### src/rtl/game_display_ctrl.sv
// game_display_ctrl: registered seven-segment / LED driver for the number-guessing game.
// Define GAME_DISP_SCROLL_EN to rotate the win/lose message across the digits.
module game_display_ctrl #(
  parameter int unsigned TIMER_W      = 8,
  parameter int unsigned TIMER_DIGITS = 2,
  parameter int unsigned NUM_GUESS    = 3,
  parameter int unsigned LOW_THRESH   = 10,
  parameter int unsigned BLINK_DIV    = 12_500_000,
  parameter int unsigned SCROLL_DIV   = 25_000_000
) (
  input  logic                                      clk,
  input  logic                                      reset,
  input  logic [TIMER_W-1:0]                        timer,
  input  logic [2:0]                                guesses,
  input  logic [1:0]                                hint,
  input  logic [4*NUM_GUESS-1:0]                    guess_vec,
  input  logic [1:0]                                win_lose,
  input  logic [1:0]                                round,
  input  logic [1:0]                                difficulty,
  output logic [7*(TIMER_DIGITS+3+NUM_GUESS)-1:0]   seg,
  output logic [2:0]                                round_led,
  output logic [2:0]                                diff_led,
  output logic                                      busy
);

  localparam int unsigned NUM_DIGITS = TIMER_DIGITS + 3 + NUM_GUESS;
  localparam int unsigned BCD_RAW    = (TIMER_W * 3) / 10 + 1;
  localparam int unsigned BCD_D      = (BCD_RAW > TIMER_DIGITS) ? BCD_RAW : TIMER_DIGITS;
  localparam int unsigned SR_W       = 4 * BCD_D + TIMER_W;
  localparam int unsigned CNT_W      = $clog2(TIMER_W + 1);
  localparam int unsigned BLK_W      = $clog2(BLINK_DIV);

  localparam logic [6:0] BLANK = 7'b1111111;
  localparam logic [6:0] DASH  = 7'b0111111;

  function automatic logic [63:0] pow10(input int unsigned n);
    logic [63:0] p;
    p = 64'd1;
    for (int unsigned k = 0; k < n; k++) p = p * 64'd10;
    return p;
  endfunction

  localparam logic [63:0] TIMER_LIMIT = pow10(TIMER_DIGITS);

  function automatic logic [6:0] digit_glyph(input logic [3:0] d);
    logic [6:0] g;
    case (d)
      4'd0:    g = 7'b1000000;
      4'd1:    g = 7'b1111001;
      4'd2:    g = 7'b0100100;
      4'd3:    g = 7'b0110000;
      4'd4:    g = 7'b0011001;
      4'd5:    g = 7'b0010010;
      4'd6:    g = 7'b0000010;
      4'd7:    g = 7'b1111000;
      4'd8:    g = 7'b0000000;
      4'd9:    g = 7'b0010000;
      default: g = BLANK;
    endcase
    return g;
  endfunction

  // Nine-character message ring: "good job " for a win, "You Lose " otherwise.
  function automatic logic [6:0] msg_glyph(input logic win, input logic [3:0] idx);
    logic [6:0] g;
    g = BLANK;
    if (win) begin
      case (idx)
        4'd0:    g = 7'b0010000;
        4'd1:    g = 7'b0100011;
        4'd2:    g = 7'b0100011;
        4'd3:    g = 7'b0100001;
        4'd5:    g = 7'b1110001;
        4'd6:    g = 7'b0100011;
        4'd7:    g = 7'b0000011;
        default: g = BLANK;
      endcase
    end else begin
      case (idx)
        4'd0:    g = 7'b0010001;
        4'd1:    g = 7'b0100011;
        4'd2:    g = 7'b1100011;
        4'd4:    g = 7'b1000111;
        4'd5:    g = 7'b0100011;
        4'd6:    g = 7'b0010010;
        4'd7:    g = 7'b0000100;
        default: g = BLANK;
      endcase
    end
    return g;
  endfunction

  function automatic logic [2:0] one_hot(input logic [1:0] v);
    logic [2:0] r;
    case (v)
      2'd1:    r = 3'b001;
      2'd2:    r = 3'b010;
      2'd3:    r = 3'b100;
      default: r = 3'b000;
    endcase
    return r;
  endfunction

  typedef enum logic [1:0] {S_IDLE, S_SHIFT, S_DONE} state_t;

  state_t                    state, state_nxt;
  logic                      load_c, shift_c, done_c;
  logic [TIMER_W-1:0]        t_q;
  logic [SR_W-1:0]           sr, sr_adj, sr_shift;
  logic [CNT_W-1:0]          bit_cnt;
  logic [4*TIMER_DIGITS-1:0] bcd_q;
  logic                      conv_valid;
  logic [BLK_W-1:0]          blink_cnt;
  logic                      blink_ph;
  logic                      msg_c, win_c;
  logic [7*NUM_DIGITS-1:0]   seg_nxt;

  assign msg_c = ~win_lose[1];
  assign win_c = (win_lose == 2'd1);

  // BCD conversion FSM: state register
  always_ff @(posedge clk or posedge reset) begin
    if (reset) state <= S_IDLE;
    else       state <= state_nxt;
  end

  always_comb begin
    state_nxt = state;
    case (state)
      S_IDLE:  if (!conv_valid || (timer != t_q)) state_nxt = S_SHIFT;
      S_SHIFT: if (bit_cnt == CNT_W'(TIMER_W - 1)) state_nxt = S_DONE;
      S_DONE:  state_nxt = S_IDLE;
      default: state_nxt = S_IDLE;
    endcase
  end

  always_comb begin
    load_c  = 1'b0;
    shift_c = 1'b0;
    done_c  = 1'b0;
    case (state)
      S_IDLE:  load_c  = (state_nxt == S_SHIFT);
      S_SHIFT: shift_c = 1'b1;
      S_DONE:  done_c  = 1'b1;
      default: ;
    endcase
  end

  // Double-dabble step: add 3 to every BCD nibble >= 5, then shift left.
  always_comb begin
    sr_adj = sr;
    for (int k = 0; k < int'(BCD_D); k++) begin
      if (sr[TIMER_W + 4*k +: 4] >= 4'd5)
        sr_adj[TIMER_W + 4*k +: 4] = sr[TIMER_W + 4*k +: 4] + 4'd3;
    end
    sr_shift = sr_adj << 1;
  end

  always_ff @(posedge clk or posedge reset) begin
    if (reset) begin
      t_q        <= '0;
      sr         <= '0;
      bit_cnt    <= '0;
      bcd_q      <= '0;
      conv_valid <= 1'b0;
      busy       <= 1'b0;
    end else begin
      busy <= (state_nxt != S_IDLE);
      if (load_c) begin
        t_q     <= timer;
        sr      <= SR_W'(timer);
        bit_cnt <= '0;
      end else if (shift_c) begin
        sr      <= sr_shift;
        bit_cnt <= bit_cnt + CNT_W'(1);
      end
      if (done_c) begin
        bcd_q      <= sr[TIMER_W +: 4*TIMER_DIGITS];
        conv_valid <= 1'b1;
      end
    end
  end

  // Free-running low-time blink phase
  always_ff @(posedge clk or posedge reset) begin
    if (reset) begin
      blink_cnt <= '0;
      blink_ph  <= 1'b0;
    end else if (blink_cnt == BLK_W'(BLINK_DIV - 1)) begin
      blink_cnt <= '0;
      blink_ph  <= ~blink_ph;
    end else begin
      blink_cnt <= blink_cnt + BLK_W'(1);
    end
  end

`ifdef GAME_DISP_SCROLL_EN
  localparam int unsigned SCR_W = $clog2(SCROLL_DIV);

  logic [SCR_W-1:0] scr_cnt;
  logic [3:0]       offset, offset_nxt;
  logic             prev_msg, prev_win, restart_c;

  // A fresh message (or a win/lose swap) always starts from its first character.
  assign restart_c = msg_c && (!prev_msg || (prev_win != win_c));

  always_comb begin
    offset_nxt = offset;
    if (restart_c)
      offset_nxt = 4'd0;
    else if (msg_c && (scr_cnt == SCR_W'(SCROLL_DIV - 1)))
      offset_nxt = (offset == 4'd8) ? 4'd0 : offset + 4'd1;
  end

  always_ff @(posedge clk or posedge reset) begin
    if (reset) begin
      scr_cnt  <= '0;
      offset   <= '0;
      prev_msg <= 1'b0;
      prev_win <= 1'b0;
    end else begin
      prev_msg <= msg_c;
      prev_win <= win_c;
      offset   <= offset_nxt;
      if (restart_c)
        scr_cnt <= '0;
      else if (msg_c)
        scr_cnt <= (scr_cnt == SCR_W'(SCROLL_DIV - 1)) ? '0 : scr_cnt + SCR_W'(1);
    end
  end
`endif

  // Next display image; timer digits use state from before this edge.
  always_comb begin
    logic [3:0] d;
    logic       lead;
    logic       over;
    logic       hide;
    seg_nxt = {NUM_DIGITS{BLANK}};
    d       = 4'd0;
    lead    = 1'b1;
    over    = (64'(t_q) >= TIMER_LIMIT);
    hide    = blink_ph && (64'(t_q) <= 64'(LOW_THRESH));
    if (msg_c) begin
      for (int i = 0; i < int'(NUM_DIGITS); i++) begin
`ifdef GAME_DISP_SCROLL_EN
        seg_nxt[7*i +: 7] = msg_glyph(win_c, 4'((int'(offset_nxt) + i) % 9));
`else
        if (i < 8) seg_nxt[7*i +: 7] = msg_glyph(win_c, 4'(i));
`endif
      end
    end else begin
      for (int j = 0; j < int'(TIMER_DIGITS); j++) begin
        d = bcd_q[4*(int'(TIMER_DIGITS) - 1 - j) +: 4];
        if (!conv_valid || hide) begin
          seg_nxt[7*j +: 7] = BLANK;
        end else if (over) begin
          seg_nxt[7*j +: 7] = DASH;
        end else if (lead && (d == 4'd0) && (j < int'(TIMER_DIGITS) - 1)) begin
          seg_nxt[7*j +: 7] = BLANK;
        end else begin
          lead              = 1'b0;
          seg_nxt[7*j +: 7] = digit_glyph(d);
        end
      end
      if ((guesses >= 3'd1) && (guesses <= 3'd5))
        seg_nxt[7*TIMER_DIGITS +: 7] = digit_glyph({1'b0, guesses});
      case ({hint})
        2'd0:    seg_nxt[7*(TIMER_DIGITS+1) +: 7] = 7'b1000111;
        2'd1:    seg_nxt[7*(TIMER_DIGITS+1) +: 7] = 7'b0001001;
        default: seg_nxt[7*(TIMER_DIGITS+1) +: 7] = 7'b1110111;
      endcase
      for (int g = 0; g < int'(NUM_GUESS); g++)
        seg_nxt[7*(int'(TIMER_DIGITS) + 3 + g) +: 7] = digit_glyph(guess_vec[4*g +: 4]);
    end
  end

  always_ff @(posedge clk or posedge reset) begin
    if (reset) begin
      seg       <= '1;
      round_led <= 3'b000;
      diff_led  <= 3'b000;
    end else begin
      seg       <= seg_nxt;
      round_led <= one_hot(round);
      diff_led  <= one_hot(difficulty);
    end
  end

endmodule
### config.mk
export PLATFORM = ihp-sg13g2
export DESIGN_NAME = game_display_ctrl
export DESIGN_NICKNAME = d
export VERILOG_FILES = /design/src/rtl/game_display_ctrl.sv
export SDC_FILE = /design/constraint.sdc
export NUM_CORES = 1
export LEC_CHECK = 0
export BUFFER_PORTS_ARGS = -buffer_cell sg13g2_buf_2
export CAP_MARGIN = 5
export CELL_PAD_IN_SITES_DETAIL_PLACEMENT = 0
export CELL_PAD_IN_SITES_GLOBAL_PLACEMENT = 1
export CORE_ASPECT_RATIO = 1.1
export CORE_UTILIZATION = 40
export DETAILED_ROUTE_END_ITERATION = 16
export GPL_TIMING_DRIVEN = 0
export PLACE_DENSITY = 0.75
export SLEW_MARGIN = 0
export SYNTH_ARGS = -nofsm -noshare
export SYNTH_HDL_FRONTEND = slang
export SYNTH_SLANG_ARGS = --single-unit
### constraint.sdc
create_clock -name clk -period 4 [get_ports clk]
set_clock_uncertainty 0.05 [all_clocks]
set_input_delay 0.8 -clock clk [delete_from_list [all_inputs] [get_ports clk]]
set_output_delay 0.8 -clock clk [all_outputs]
set_load 0.05 [all_outputs]
After elaboration in Yosys (flattened, before gate mapping)
Memories as Yosys holds them, arrays and structs flattened.
Cells that the tools add are included.
{ "word_totals": {"regBits": 131, "rom_bits": 616, "elab_cells": 88, "mem_count": 6} }
{ "memory_table": {"columns": ["memory", "words", "width", "rd", "rd_clocked_by_memory_dff", "wr", "line", "text"], "rows": [
  ["(no name shown)", 16, 7, 1, 0, 0, "47", "case (d)"],
  ["(no name shown)", 16, 7, 1, 0, 0, "47", null],
  ["(no name shown)", 16, 7, 1, 0, 0, "47", null],
  ["(no name shown)", 16, 7, 1, 0, 0, "47", null],
  ["(no name shown)", 16, 7, 1, 0, 0, "47", null],
  ["(no name shown)", 8, 7, 1, 0, 0, "47", null]
]} }
{ "classes": {"add_sub_neg": 5, "order_cmp": 7, "eq_ne": 14, "n_mux": 33, "bitwise_logic": 1, "reduce_logical": 10} }
{ "op_table": {"columns": ["operator", "n"], "rows": [
  ["two-way mux 7 bit", 10],
  ["two-way mux 20 bit", 2],
  ["two-way mux 28 bit", 1],
  ["adder 24 x 1 -> 24 bit (second input constant)", 1],
  ["== test 24 bit (second input constant)", 1],
  ["two-way mux 24 bit", 1],
  ["two-way mux 21 bit", 1],
  ["one-hot mux 3 bit (3 select lines)", 2],
  ["two-way mux 4 bit", 4],
  ["one-hot mux 7 bit (2 select lines)", 1],
  ["== test 2 x 1 -> 1 bit (second input constant)", 6],
  ["greater-or-equal comparator 4 x 3 -> 1 bit (second input constant)", 3],
  ["two-way mux 6 bit", 2],
  ["== test 2 bit (second input constant)", 5],
  ["adder 4 x 2 -> 4 bit (second input constant)", 2],
  ["greater-or-equal comparator 8 x 7 -> 1 bit (second input constant)", 1],
  ["less-or-equal comparator 8 x 4 -> 1 bit (second input constant)", 1],
  ["inequality test 8 bit", 1],
  ["two-way mux 3 bit", 2],
  ["adder 4 x 1 -> 4 bit (second input constant)", 1],
  ["== test 4 x 3 -> 1 bit (second input constant)", 1],
  ["zero test 2 bit", 2],
  ["zero test 4 bit", 1],
  ["two-way mux 1 bit", 4],
  ["10 further kinds", 14]
]} }

Depth between registers and ports, before layout
Gate-level depths: netlist of run 1.
{ "depth": {"depth_word": 7, "ltp_mapped": 7, "mapped_depth_nobuf": 5} }

Worst setup path after synthesis of run 1
No wires, ideal clock.
{ "synth_timing": {"path_type": "input to register", "from": "input port timer[0]", "to": "register sr[8]", "t_arrival_ns": 1.584, "path_slack_ns": 2.248, "cell_stages": 7, "n_path_buf": 2, "cell_sequence": "xnor2_1 > nand4_1 > or3_1 > buf_1 > o21ai_1 > buf_2 > a21o_1"} }
{ "synth_between": {"elab_chain_cells": 7, "word_cells_on_any_way": 8, "cone_classes": "2 x eq/ne; 4 x mux; 2 x reduce/logical"} }
{ "synth_lines": {"columns": ["element", "line", "text"], "rows": [
  ["start, declared", "13", "input logic [TIMER_W-1:0] timer,"],
  ["inequality test 8 bit (*)", "130", "S_IDLE: if (!conv_valid || (timer != t_q)) state_nxt = S_SHIFT;"],
  ["logical OR 1 bit (*)", "130", null],
  ["two-way mux 2 bit (*)", "130", null],
  ["one-hot mux 2 bit (2 select lines) (*)", "129", "case (state)"],
  ["== test 2 x 1 -> 1 bit (*)", "142", "S_IDLE: load_c = (state_nxt == S_SHIFT);"],
  ["two-way mux 1 bit (*)", "141", "case (state)"],
  ["two-way mux 20 bit or nonzero test 2 bit (tied branches)", null, null],
  ["end signal, assigned", "171", "sr <= SR_W'(timer);"],
  ["end signal, assigned", "174", "sr <= sr_shift;"],
  ["end, declared", "109", "logic [SR_W-1:0] sr, sr_adj, sr_shift;"]
]} }
Mark *: on every way between the ends. The rest lies on a longest branch, timed or not.
A chain may end at the register's enable or synchronous reset.

Worst setup path after layout of run 1
{ "layout_timing": {"from": "input port timer[0]", "to": "register sr[12]"} }
Same word-level chain as after synthesis.

==> flow_metrics.tcl, run 1 <==
set metrics [dict create \
    cts_tree "done" \
    ff2ff_path_depth 8 \
    ys.flop_type "dfrbpq_1" \
    synth_top_cell_area_share 0.544 \
    synth-seq-cells 118 \
    rsz0062_at_grt "false" \
    p_total_uw 4600 \
    cap_violations 0 \
    power_density_nw_per_um2 346 \
    critical_path.max_fanout 8 \
    yosysTopAreaCell "dfrbpq_1" \
    wirelength_um 19900 \
    syn_area_per_cell_um2 16.2 \
    clock-sinks 118 \
    antennaDiodeCount 0 \
    coreArea_um2 25800 \
    grt_pass1_vias 4955 \
    cts_setup_buffers 0 \
    cp.required_ps 4190 \
    cts_buffer_depth 3 \
    ys_warn_count 1 \
    synth_common_cells "dfrbpq_1, inv_1, o21ai_1, buf_1, nor2_1" \
    drv_fanout 1 \
    arrival_ps 2040 \
    synth-xor-area-share 0.0465 \
    grt-ovfl-total 0 \
    setup_ws_ps 2150 \
    drt-initial-drc-count 183 \
    dieHeight_um 206 \
    crit_end "sr[12]$_DFFE_PP0P_" \
    r2r_end "sr[12]$_DFFE_PP0P_" \
    worstSetupEndpointType "flop" \
    dp_slack_ps 1760 \
    period_needed_ps 1850 \
    antenna_found_initial 0 \
    cts-resized-gates 0 \
    ctsHoldBuffers 0 \
    syn_area_um2 10600 \
    synth_simple_gate_area_share 0.183 \
    grt_max_degree 17 \
    r2r-start "t_q[5]$_DFFE_PP0P_" \
    clk_pin_slew_worst_paths_ps 20 \
    irDropWorstVdd_v 0.00814 \
    synth.area.top_cells "dfrbpq_1, o21ai_1, inv_1" \
    hold_path_class "reg -> reg" \
    die_w_um 190 \
    worst_pin_slew_ps 305 \
    cp-start-kind "input port" \
    io_pins 96 \
    netlist_instances 657 \
    crit_path_start "timer[0]" \
    slew_violations 0 \
    crit_type "in -> reg" \
    wire_per_inst_um 23.5 \
    synthMuxAreaShare 0.0154 \
    vias 4826 \
    ys_types 33 \
    nWellTaps 0 \
    gp_congestion 0.486 \
    r2r_slack_ps 2440 \
    syn2layout_area_growth_pct 25.0 \
    avgViaCountPerCell 5.70 \
    num-nets-final 872 \
    drive_above_1_share 0.165 \
    setup_viol 0 \
    grtUsageTotal 0.0694 \
    synth_comb_area_leader "simple AND/OR/NAND/NOR gates" \
    grt_pass1_wl_um 31800 \
    holdPathStages 1 \
    die_area_um2 39200 \
    hold_viol 0 \
    root_buffer "buf_8" \
    initial_core_util 0.412 \
    fin_tns_setup_ps 0 \
    violations "max-fanout violations" \
    p_leak_uw 0.871 \
    portBuffers 81 \
    fmax_mhz 541 \
    worstSkewPairLatency_ps 370 \
    row_count 44 \
    post-dp-hpwl_um 15000 \
    synth-compound-area-share 0.127 \
    status "complete, but fails checks" \
    drt_pre_antenna_iters 4 \
    timing.final.crit_share 0.462 \
    drc 0 \
    yosysSeqAreaShare 0.544 \
    yosysMostFrequentCell "dfrbpq_1" \
    slew_headroom 0.878 \
    htreeDepth 5 \
    antenna_left 0 \
    numCtsBuffers 49 \
]
-- routing by layer --
metal	vias up	wire, µm	global-route usage
Metal4	0	294	0
Metal1	2605	-	-
Metal3	79	8570	0.108
Metal5	-	0	0
Metal2	2142	11000	0.177
-- report_power, final --
part	switching, µW	internal, µW
registers	86.8	1920
logic	576	362
clock network	464	1190
total	1130	3470
-- per-stage QoR --
step                      std cells  area (µm²)  hold WS (ps)  utilization
after floorplan                 661       10700           206            -
after global placement          742       11400           229        0.442
after detailed placement        788       11700           240        0.455
after CTS                       847       13300           247        0.515
after global routing            847       13300           260        0.515
final                           847       13300           244        0.515
-- cell usage in the layout (no fill, tap or decap), drive strengths merged --
cell type	n
and4	2
xor2	14
nand4	7
a22oi	16
inv	92
a221oi	2
a21oi	36
nor4	4
mux2	9
nor2b	19
nand3	26
buf	232
nor2	45
and3	5
dfrbpq	118
or3	1
nand2b	10
and2	12
xnor2	20
nand2	45
o21ai	74
nor3	16
or2	9
a21o	12
nand3b	16
tiehi	5
-- state kept, by name, summed over array words and instances, names as in the netlist, 2 cells and up --
register / flops
round_led: 3
blink_cnt: 24
t_q: 8
sr: 16
state: 2
diff_led: 3
bcd_q: 8
bit_cnt: 4
seg: 47
-- worst min-delay path by stage --
stage | startpoint | to
floorplan | blink_ph$_DFFE_PP0P_ | blink_ph$_DFFE_PP0P_
finish | blink_cnt[3]$_DFF_PP0_ | blink_cnt[3]$_DFF_PP0_
global route | blink_cnt[7]$_DFF_PP0_ | blink_cnt[7]$_DFF_PP0_
global placement | blink_cnt[3]$_DFF_PP0_ | blink_cnt[3]$_DFF_PP0_
CTS | blink_cnt[3]$_DFF_PP0_ | blink_cnt[3]$_DFF_PP0_
detailed placement | blink_cnt[7]$_DFF_PP0_ | blink_cnt[7]$_DFF_PP0_
-- cell type report --
cell class                 instances  area [µm²]
buffer                            56         437
clock buffer                      49        1500
clock inverter                    10        54.4
fill                            1462       12500
inverter                          82         446
multi-input combinational        400        3950
sequential                       118        5780
tie                                5        36.3
timing repair buffer             127        1070
-- cells by family after synthesis --
kind of cell           count (synthesis)
other                                  1
flip-flops                           118
multiplexers                           9
buffers and inverters                138
AO/OA/AOI/OAI                        140
XOR/XNOR                              34
AND/OR/NAND/NOR                      217
-- critical path: stages --
cell	delay (ps)
buf_2	70
xnor2_1	100
nand4_1	190
or3_1	170
buf_1	150
o21ai_1	120
buf_2	110
buf_1	180
a21o_1	150
Note: power is estimated with default switching activity, not from simulation.
==> run 2, diff against run 1 <==
--- a/config.mk
+++ b/config.mk
@@ -5,6 +5,7 @@
 export SDC_FILE = /design/constraint.sdc
 export NUM_CORES = 1
 export LEC_CHECK = 0
+export ABC_AREA = 1
 export BUFFER_PORTS_ARGS = -buffer_cell sg13g2_buf_2
 export CAP_MARGIN = 5
 export CELL_PAD_IN_SITES_DETAIL_PLACEMENT = 0
@@ -13,7 +14,7 @@
 export CORE_UTILIZATION = 40
 export DETAILED_ROUTE_END_ITERATION = 16
 export GPL_TIMING_DRIVEN = 0
-export PLACE_DENSITY = 0.75
+export PLACE_DENSITY = 0.8
 export SLEW_MARGIN = 0
 export SYNTH_ARGS = -nofsm -noshare
 export SYNTH_HDL_FRONTEND = slang
==> constraint.sdc (replaced) <==
create_clock -name clk -period 1.55 [get_ports clk]
set_clock_uncertainty 0.05 [all_clocks]
set_input_delay 0.31 -clock clk [delete_from_list [all_inputs] [get_ports clk]]
set_output_delay 0.31 -clock clk [all_outputs]
set_load 0.05 [all_outputs]
==> flow_metrics.tcl, run 2 <==
set metrics [dict create \
    status "complete, but fails checks" \
    violations "max-fanout violations, negative setup slack" \
    yosysMostFrequentCell "inv_1" \
    power_density_nw_per_um2 925 \
    worst_pin_slew_ps 298 \
    regMostFlops "seg" \
    clk_pin_slew_worst_paths_ps 20 \
    final_common_cell "inv_1" \
    period_needed_ps 1650 \
    avgViaCountPerCell 5.59 \
    grt_pass1_wl_um 29300 \
    rsz0062_at_grt "true" \
    drv_fanout 1 \
    final_cell_mix "inv_1, dfrbpq_1, buf_2" \
    num-nets-final 849 \
    dp_slack_ps -591 \
    numCtsBuffers 49 \
    largest_register_ffs 47 \
    p_leak_uw 0.762 \
    yosysSeqAreaShare 0.595 \
    syn_area_per_cell_um2 16.1 \
    antennaDiodeCount 0 \
    synth_top_cell_area_share 0.595 \
    nWellTaps 0 \
    post-dp-hpwl_um 13500 \
    clock-sinks 118 \
    grt_pass1_vias 4553 \
    gp_congestion 0.522 \
    netlist_instances 604 \
    path_cells "nand2_2 -> nor3_2 -> nand4_1 -> nor3_2 -> nand3_1 -> nor3_2 -> nand3_1 -> buf_1 -> nor3_2 -> buf_1 -> xor2_1" \
    crit_type "reg -> reg" \
    cp-start-kind "flop" \
    p_total_uw 11800 \
    wire_per_inst_um 22.9 \
    hold_path_class "in -> reg" \
    cts_buffer_depth 3 \
    crit_top_cell "nor3_2" \
    row_count 42 \
    fmax_mhz 606 \
    reg.largest.list "seg: 47 flops, blink_cnt: 24 flops, sr: 16 flops" \
    yosysTopAreaCell "dfrbpq_1" \
    setup_viol 6 \
    hold_viol 0 \
    vias 4607 \
    ys.flop_type "dfrbpq_1" \
    grtUsageTotal 0.0691 \
    cts_tree "done" \
    htreeDepth 5 \
    cp.required_ps 1730 \
    drt-initial-drc-count 196 \
    portBuffers 89 \
    drt_pre_antenna_iters 5 \
    die_w_um 184 \
    cp_slowest_cell "dfrbpq_2" \
    ys_warn_count 1 \
    synth_common_cells "inv_1, dfrbpq_1, nand2_1, o21ai_1, nor2_1" \
    syn_area_um2 9710 \
    worstSkewPairLatency_ps 360 \
    synth.area.top_cells "dfrbpq_1, inv_1, o21ai_1" \
    max_stage_delay_ps 190 \
    initial_core_util 0.414 \
    drive_above_1_share 0.220 \
    die_area_um2 36400 \
    root_buffer "buf_8" \
    antenna_left 0 \
    critical_path.max_fanout 4 \
    ys_types 26 \
    worstSetupEndpointType "flop" \
    setup_ws_ps -99.3 \
    grt-ovfl-total 0 \
    dieHeight_um 198 \
    syn2layout_area_growth_pct 31.4 \
    slew_violations 0 \
    synth-seq-cells 118 \
    filler_cell_count 1272 \
    grt_max_degree 17 \
    irDropWorstVdd_v 0.00844 \
    coreArea_um2 23500 \
    wirelength_um 18900 \
    antenna_found_initial 0 \
    slew_headroom 0.881 \
    drc 0 \
    timing.final.crit_share 1.06 \
    cap_violations 0 \
    arrival_ps 1830 \
    io_pins 96 \
]
-- run 2: where the power goes --
part,internal (µW),switching (µW)
clock network,3070,1190
logic,762,1490
registers,5040,255
total,8870,2940
-- run 2: final timing paths --
kind	to	slack (ps)	depth (start not counted)	from
setup / recovery	blink_cnt[22]$_DFF_PP0_	-100	11	blink_cnt[0]$_DFF_PP0_
hold / removal	round_led[0]$_DFF_PP0_	30	2	round[1]
setup reg to reg	blink_cnt[22]$_DFF_PP0_	-100	11	blink_cnt[0]$_DFF_PP0_
hold reg to reg	blink_cnt[2]$_DFF_PP0_	240	1	blink_cnt[2]$_DFF_PP0_
max in group asynchronous	blink_cnt[3]$_DFF_PP0_	600	5	reset
min in group asynchronous	sr[15]$_DFFE_PP0P_	260	3	reset
-- run 2: what timing repair did --
action	CTS	global route
pin swaps	13	13
gates cloned	0	0
setup endpoints to repair	30	24
resized for setup	19	15
setup buffers	36	14
hold buffers	0	0
-- run 2: metal layers --
layer | wire [µm] | up-vias | global-route usage
Metal1 | - | 2443 | -
Metal2 | 10000 | 2082 | 0.175
Metal3 | 8490 | 82 | 0.109
Metal4 | 382 | 0 | 0
Metal5 | 0 | - | 0
-- run 2: final cells by class --
cell class / count / area, µm² / area share
plain buffers: 18 / 132 / 0.0104
inverters: 129 / 719 / 0.0563
repair buffers: 158 / 1370 / 0.107
tie cells: 5 / 36.3 / 0.00284
flip-flops and latches: 118 / 5790 / 0.454
multi-input cells: 337 / 3160 / 0.248
clock buffers: 49 / 1500 / 0.118
clock inverters: 10 / 54.4 / 0.00427
-- run 2: worst max-delay path, delay by kind of cell, from the launching register on --
kind / cells / cell delay, ps
DFF: 1 / 190
xor gates and xnor gates: 1 / 90
buffers and inverters: 2 / 220
and+or+nand+nor: 8 / 970
-- run 2: stage by stage --
step | utilization | instances | hold WS [ps] | instance area [µm²] | TNS [ps]
detailed placement | 0.459 | 726 | 204 | 10800 | -11040
global route | 0.544 | 824 | 19.0 | 12800 | -1680
CTS | 0.539 | 817 | 17.6 | 12600 | -535
global placement | 0.450 | 697 | 201 | 10600 | -9200
finish | 0.544 | 824 | 28.0 | 12800 | -366
floorplan | - | 608 | 195 | 9750 | -608
-- run 2: logic make-up (layout without fill, tap and decap cells) --
group                     Yosys count  after routing  synth area share
buffers and inverters             148            364            0.0867
other                               1              5          0.000748
AOI/OAI and AO/OA                 112            112             0.111
DFF                               118            118             0.595
xor gates and xnor gates           18             18            0.0269
and+or+nand+nor                   206            206             0.177
muxes                               1              1           0.00187
==> run 3, diff against run 2 <==
--- a/config.mk
+++ b/config.mk
@@ -15,6 +15,7 @@
 export DETAILED_ROUTE_END_ITERATION = 16
 export GPL_TIMING_DRIVEN = 0
 export PLACE_DENSITY = 0.8
+export SETUP_SLACK_MARGIN = 0.5
 export SLEW_MARGIN = 0
 export SYNTH_ARGS = -nofsm -noshare
 export SYNTH_HDL_FRONTEND = slang
==> flow_metrics.tcl, run 3 (synthesis gave the netlist of run 2 again) <==
set metrics [dict create \
    status "complete, but fails checks" \
    violations "max-fanout violations, negative setup slack" \
    power_density_nw_per_um2 879 \
    root_buffer "buf_8" \
    htreeDepth 5 \
    grt_max_degree 17 \
    cp-start-kind "flop" \
    die_area_um2 36400 \
    metal2_length_um 12300 \
    hold_path_class "in -> reg" \
    drive_above_1_share 0.365 \
    multi_input_area_um2 3330 \
    drt-initial-drc-count 257 \
    fmax_mhz 558 \
    setup_ws_ps -241 \
    hold_start "difficulty[0]" \
    r2r_slack_ps -240 \
    slew_violations 0 \
    holdPathStages 2 \
    cts_tree "done" \
    antenna_left 0 \
    regArea_um2 5800 \
    drv_fanout 1 \
    cp.required_ps 1730 \
    grt-ovfl-total 0 \
    vias 4941 \
    nWellTaps 0 \
    crit_type "reg -> reg" \
    dieHeight_um 198 \
    largest_register_ffs 47 \
    max_stage_delay_ps 190 \
    drt_pre_antenna_iters 4 \
    final_cell_mix "dfrbpq_1, buf_8, buf_1" \
    row_count 42 \
    wire_per_inst_um 24.7 \
    cap_violations 0 \
    final_common_cell "dfrbpq_1" \
    reg.largest.list "seg: 47 flops, blink_cnt: 24 flops, sr: 16 flops" \
    coreArea_um2 23500 \
    initial_core_util 0.414 \
    gp_congestion 0.515 \
    avgViaCountPerCell 5.55 \
    metal4_wirelength_um 746 \
    crit_path_start "blink_cnt[1]$_DFF_PP0_" \
    clk_pin_slew_worst_paths_ps 20 \
    crit_buf_inv 13 \
    io_pins 96 \
    combPwrFrac 0.274 \
    antennaDiodeCount 0 \
    ctsHoldBuffers 0 \
    grt_pass1_vias 4952 \
    r2r-start "blink_cnt[1]$_DFF_PP0_" \
    die_w_um 184 \
    path_cells "nand2_2 -> buf_1 -> nor3_2 -> nand4_1 -> buf_1 -> buf_1 -> buf_1 -> buf_1 -> buf_1 -> buf_1 -> buf_1 -> buf_1 -> buf_1 -> buf_1 -> buf_1 -> buf_2 -> o21ai_1 -> nor2b_1" \
    ff2ff_path_depth 18 \
    irDropWorstVdd_v 0.0151 \
    swShare 0.249 \
    filler_cell_count 1066 \
    setup_viol 24 \
    holdWs_ps 30.1 \
    cellInternalPower_uw 9960 \
    p_sw_uw 3310 \
    critical_path.max_fanout 2 \
    rsz0062_at_grt "true" \
    numCtsBuffers 49 \
    worstSkewPairLatency_ps 360 \
    min_to "diff_led[1]$_DFF_PP0_" \
    period_needed_ps 1790 \
    portBuffers 89 \
    hold_viol 0 \
    grt_pass1_wl_um 32300 \
    num-nets-final 915 \
    worstSetupEndpointType "flop" \
    antenna_found_initial 0 \
    post-dp-hpwl_um 13600 \
    path_delay_family "buffers and inverters" \
    fin_tns_setup_ps -2960 \
    arrival_ps 1970 \
    drc 0 \
    grtUsageTotal 0.0768 \
    cp_slowest_cell "dfrbpq_2" \
    cts_buffer_depth 3 \
    wirelength_um 22000 \
    wl_metal3_um 8980 \
    syn2layout_area_growth_pct 55.4 \
    worst_pin_slew_ps 357 \
    slew_headroom 0.857 \
    regMostFlops "seg" \
    crit_top_cell "buf_1" \
    p_clk_frac 0.322 \
    p_leak_uw 0.693 \
    r2r_end "blink_cnt[8]$_DFF_PP0_" \
    seq_power_share 0.404 \
    timing.final.crit_share 1.16 \
    clock-sinks 118 \
]
==> run 3: cell types whose count changed in the layout (fill, tap and decap cells not counted), moves of 7 or more <==
cell / delta
nand2_2: +19
nor2_1: -7
inv_2: +49
buf_8: +67
buf_1: +22
nand2_1: -19
nor2_2: +7
inv_1: -54
buf_16: +13
buf_2: -35
==> run 3: metrics by stage <==
step / area [µm²] / instances / worst slack (ps) / util / power [µW]
4_1_cts: 14300 / 868 / -98.7 / 0.610 / 12900
3_5_place_dp: 10800 / 727 / -599 / 0.462 / 7530
6_report: 15100 / 891 / -241 / 0.643 / 13300
2_1_floorplan: 9820 / 608 / -192 / - / 6880
3_3_place_gp: 10600 / 697 / -440 / 0.453 / 7420
5_1_grt: 15100 / 891 / -403 / 0.643 / 13800
==> run 3: worst reg2reg max path: stages (launching register included) <==
cell	delay, ps
dfrbpq_2	190
nand2_2	60
buf_1	80
nor3_2	90
nand4_1	180
buf_1	120
buf_1	80
buf_1	70
buf_1	70
buf_1	60
buf_1	60
buf_1	60
buf_1	60
buf_1	60
buf_1	60
buf_1	60
buf_2	70
o21ai_1	90
nor2b_1	110
==> run 3: worst max path at each step <==
stage	end	slack [ps]	cells past startpoint
detailed placement	sr[0]$_DFFE_PP0P_	-600	14
global placement	blink_cnt[23]$_DFF_PP0_	-440	11
finish	blink_cnt[8]$_DFF_PP0_	-240	18
floorplan	blink_cnt[23]$_DFF_PP0_	-190	11
global route	blink_cnt[8]$_DFF_PP0_	-400	18
CTS	blink_cnt[8]$_DFF_PP0_	-100	17
==> run 3: layer usage <==
metal   track usage  share of wire
Metal3        0.115           0.41
Metal2        0.199           0.56
Metal4      0.00296          0.034
Metal5            0              0
==> run 3: repair_timing <==
action / CTS / global route
setup buffers: 81 / 23
gates resized for setup: 214 / 111
endpoints found under the setup margin: 128 / 152
pin swaps: 28 / 30
==> run 3: area by class of cell <==
class                      count  area share
sequential                   118       0.384
multi-input combinational    337       0.221
timing repair buffer         223       0.215
clock buffer                  50       0.100
inverter                     129      0.0567
buffer                        19      0.0177
clock inverter                10     0.00361
tie                            5     0.00240
==> run 3: power groups by stage <==
stage	Combinational, µW	Clock [µW]	Sequential (µW)
final	3630	4280	5360
after global routing	3890	4480	5420
after CTS	3280	4310	5320
after detailed placement	2210	0	5320
after global placement	2120	0	5300
after floorplan	1610	0	5280
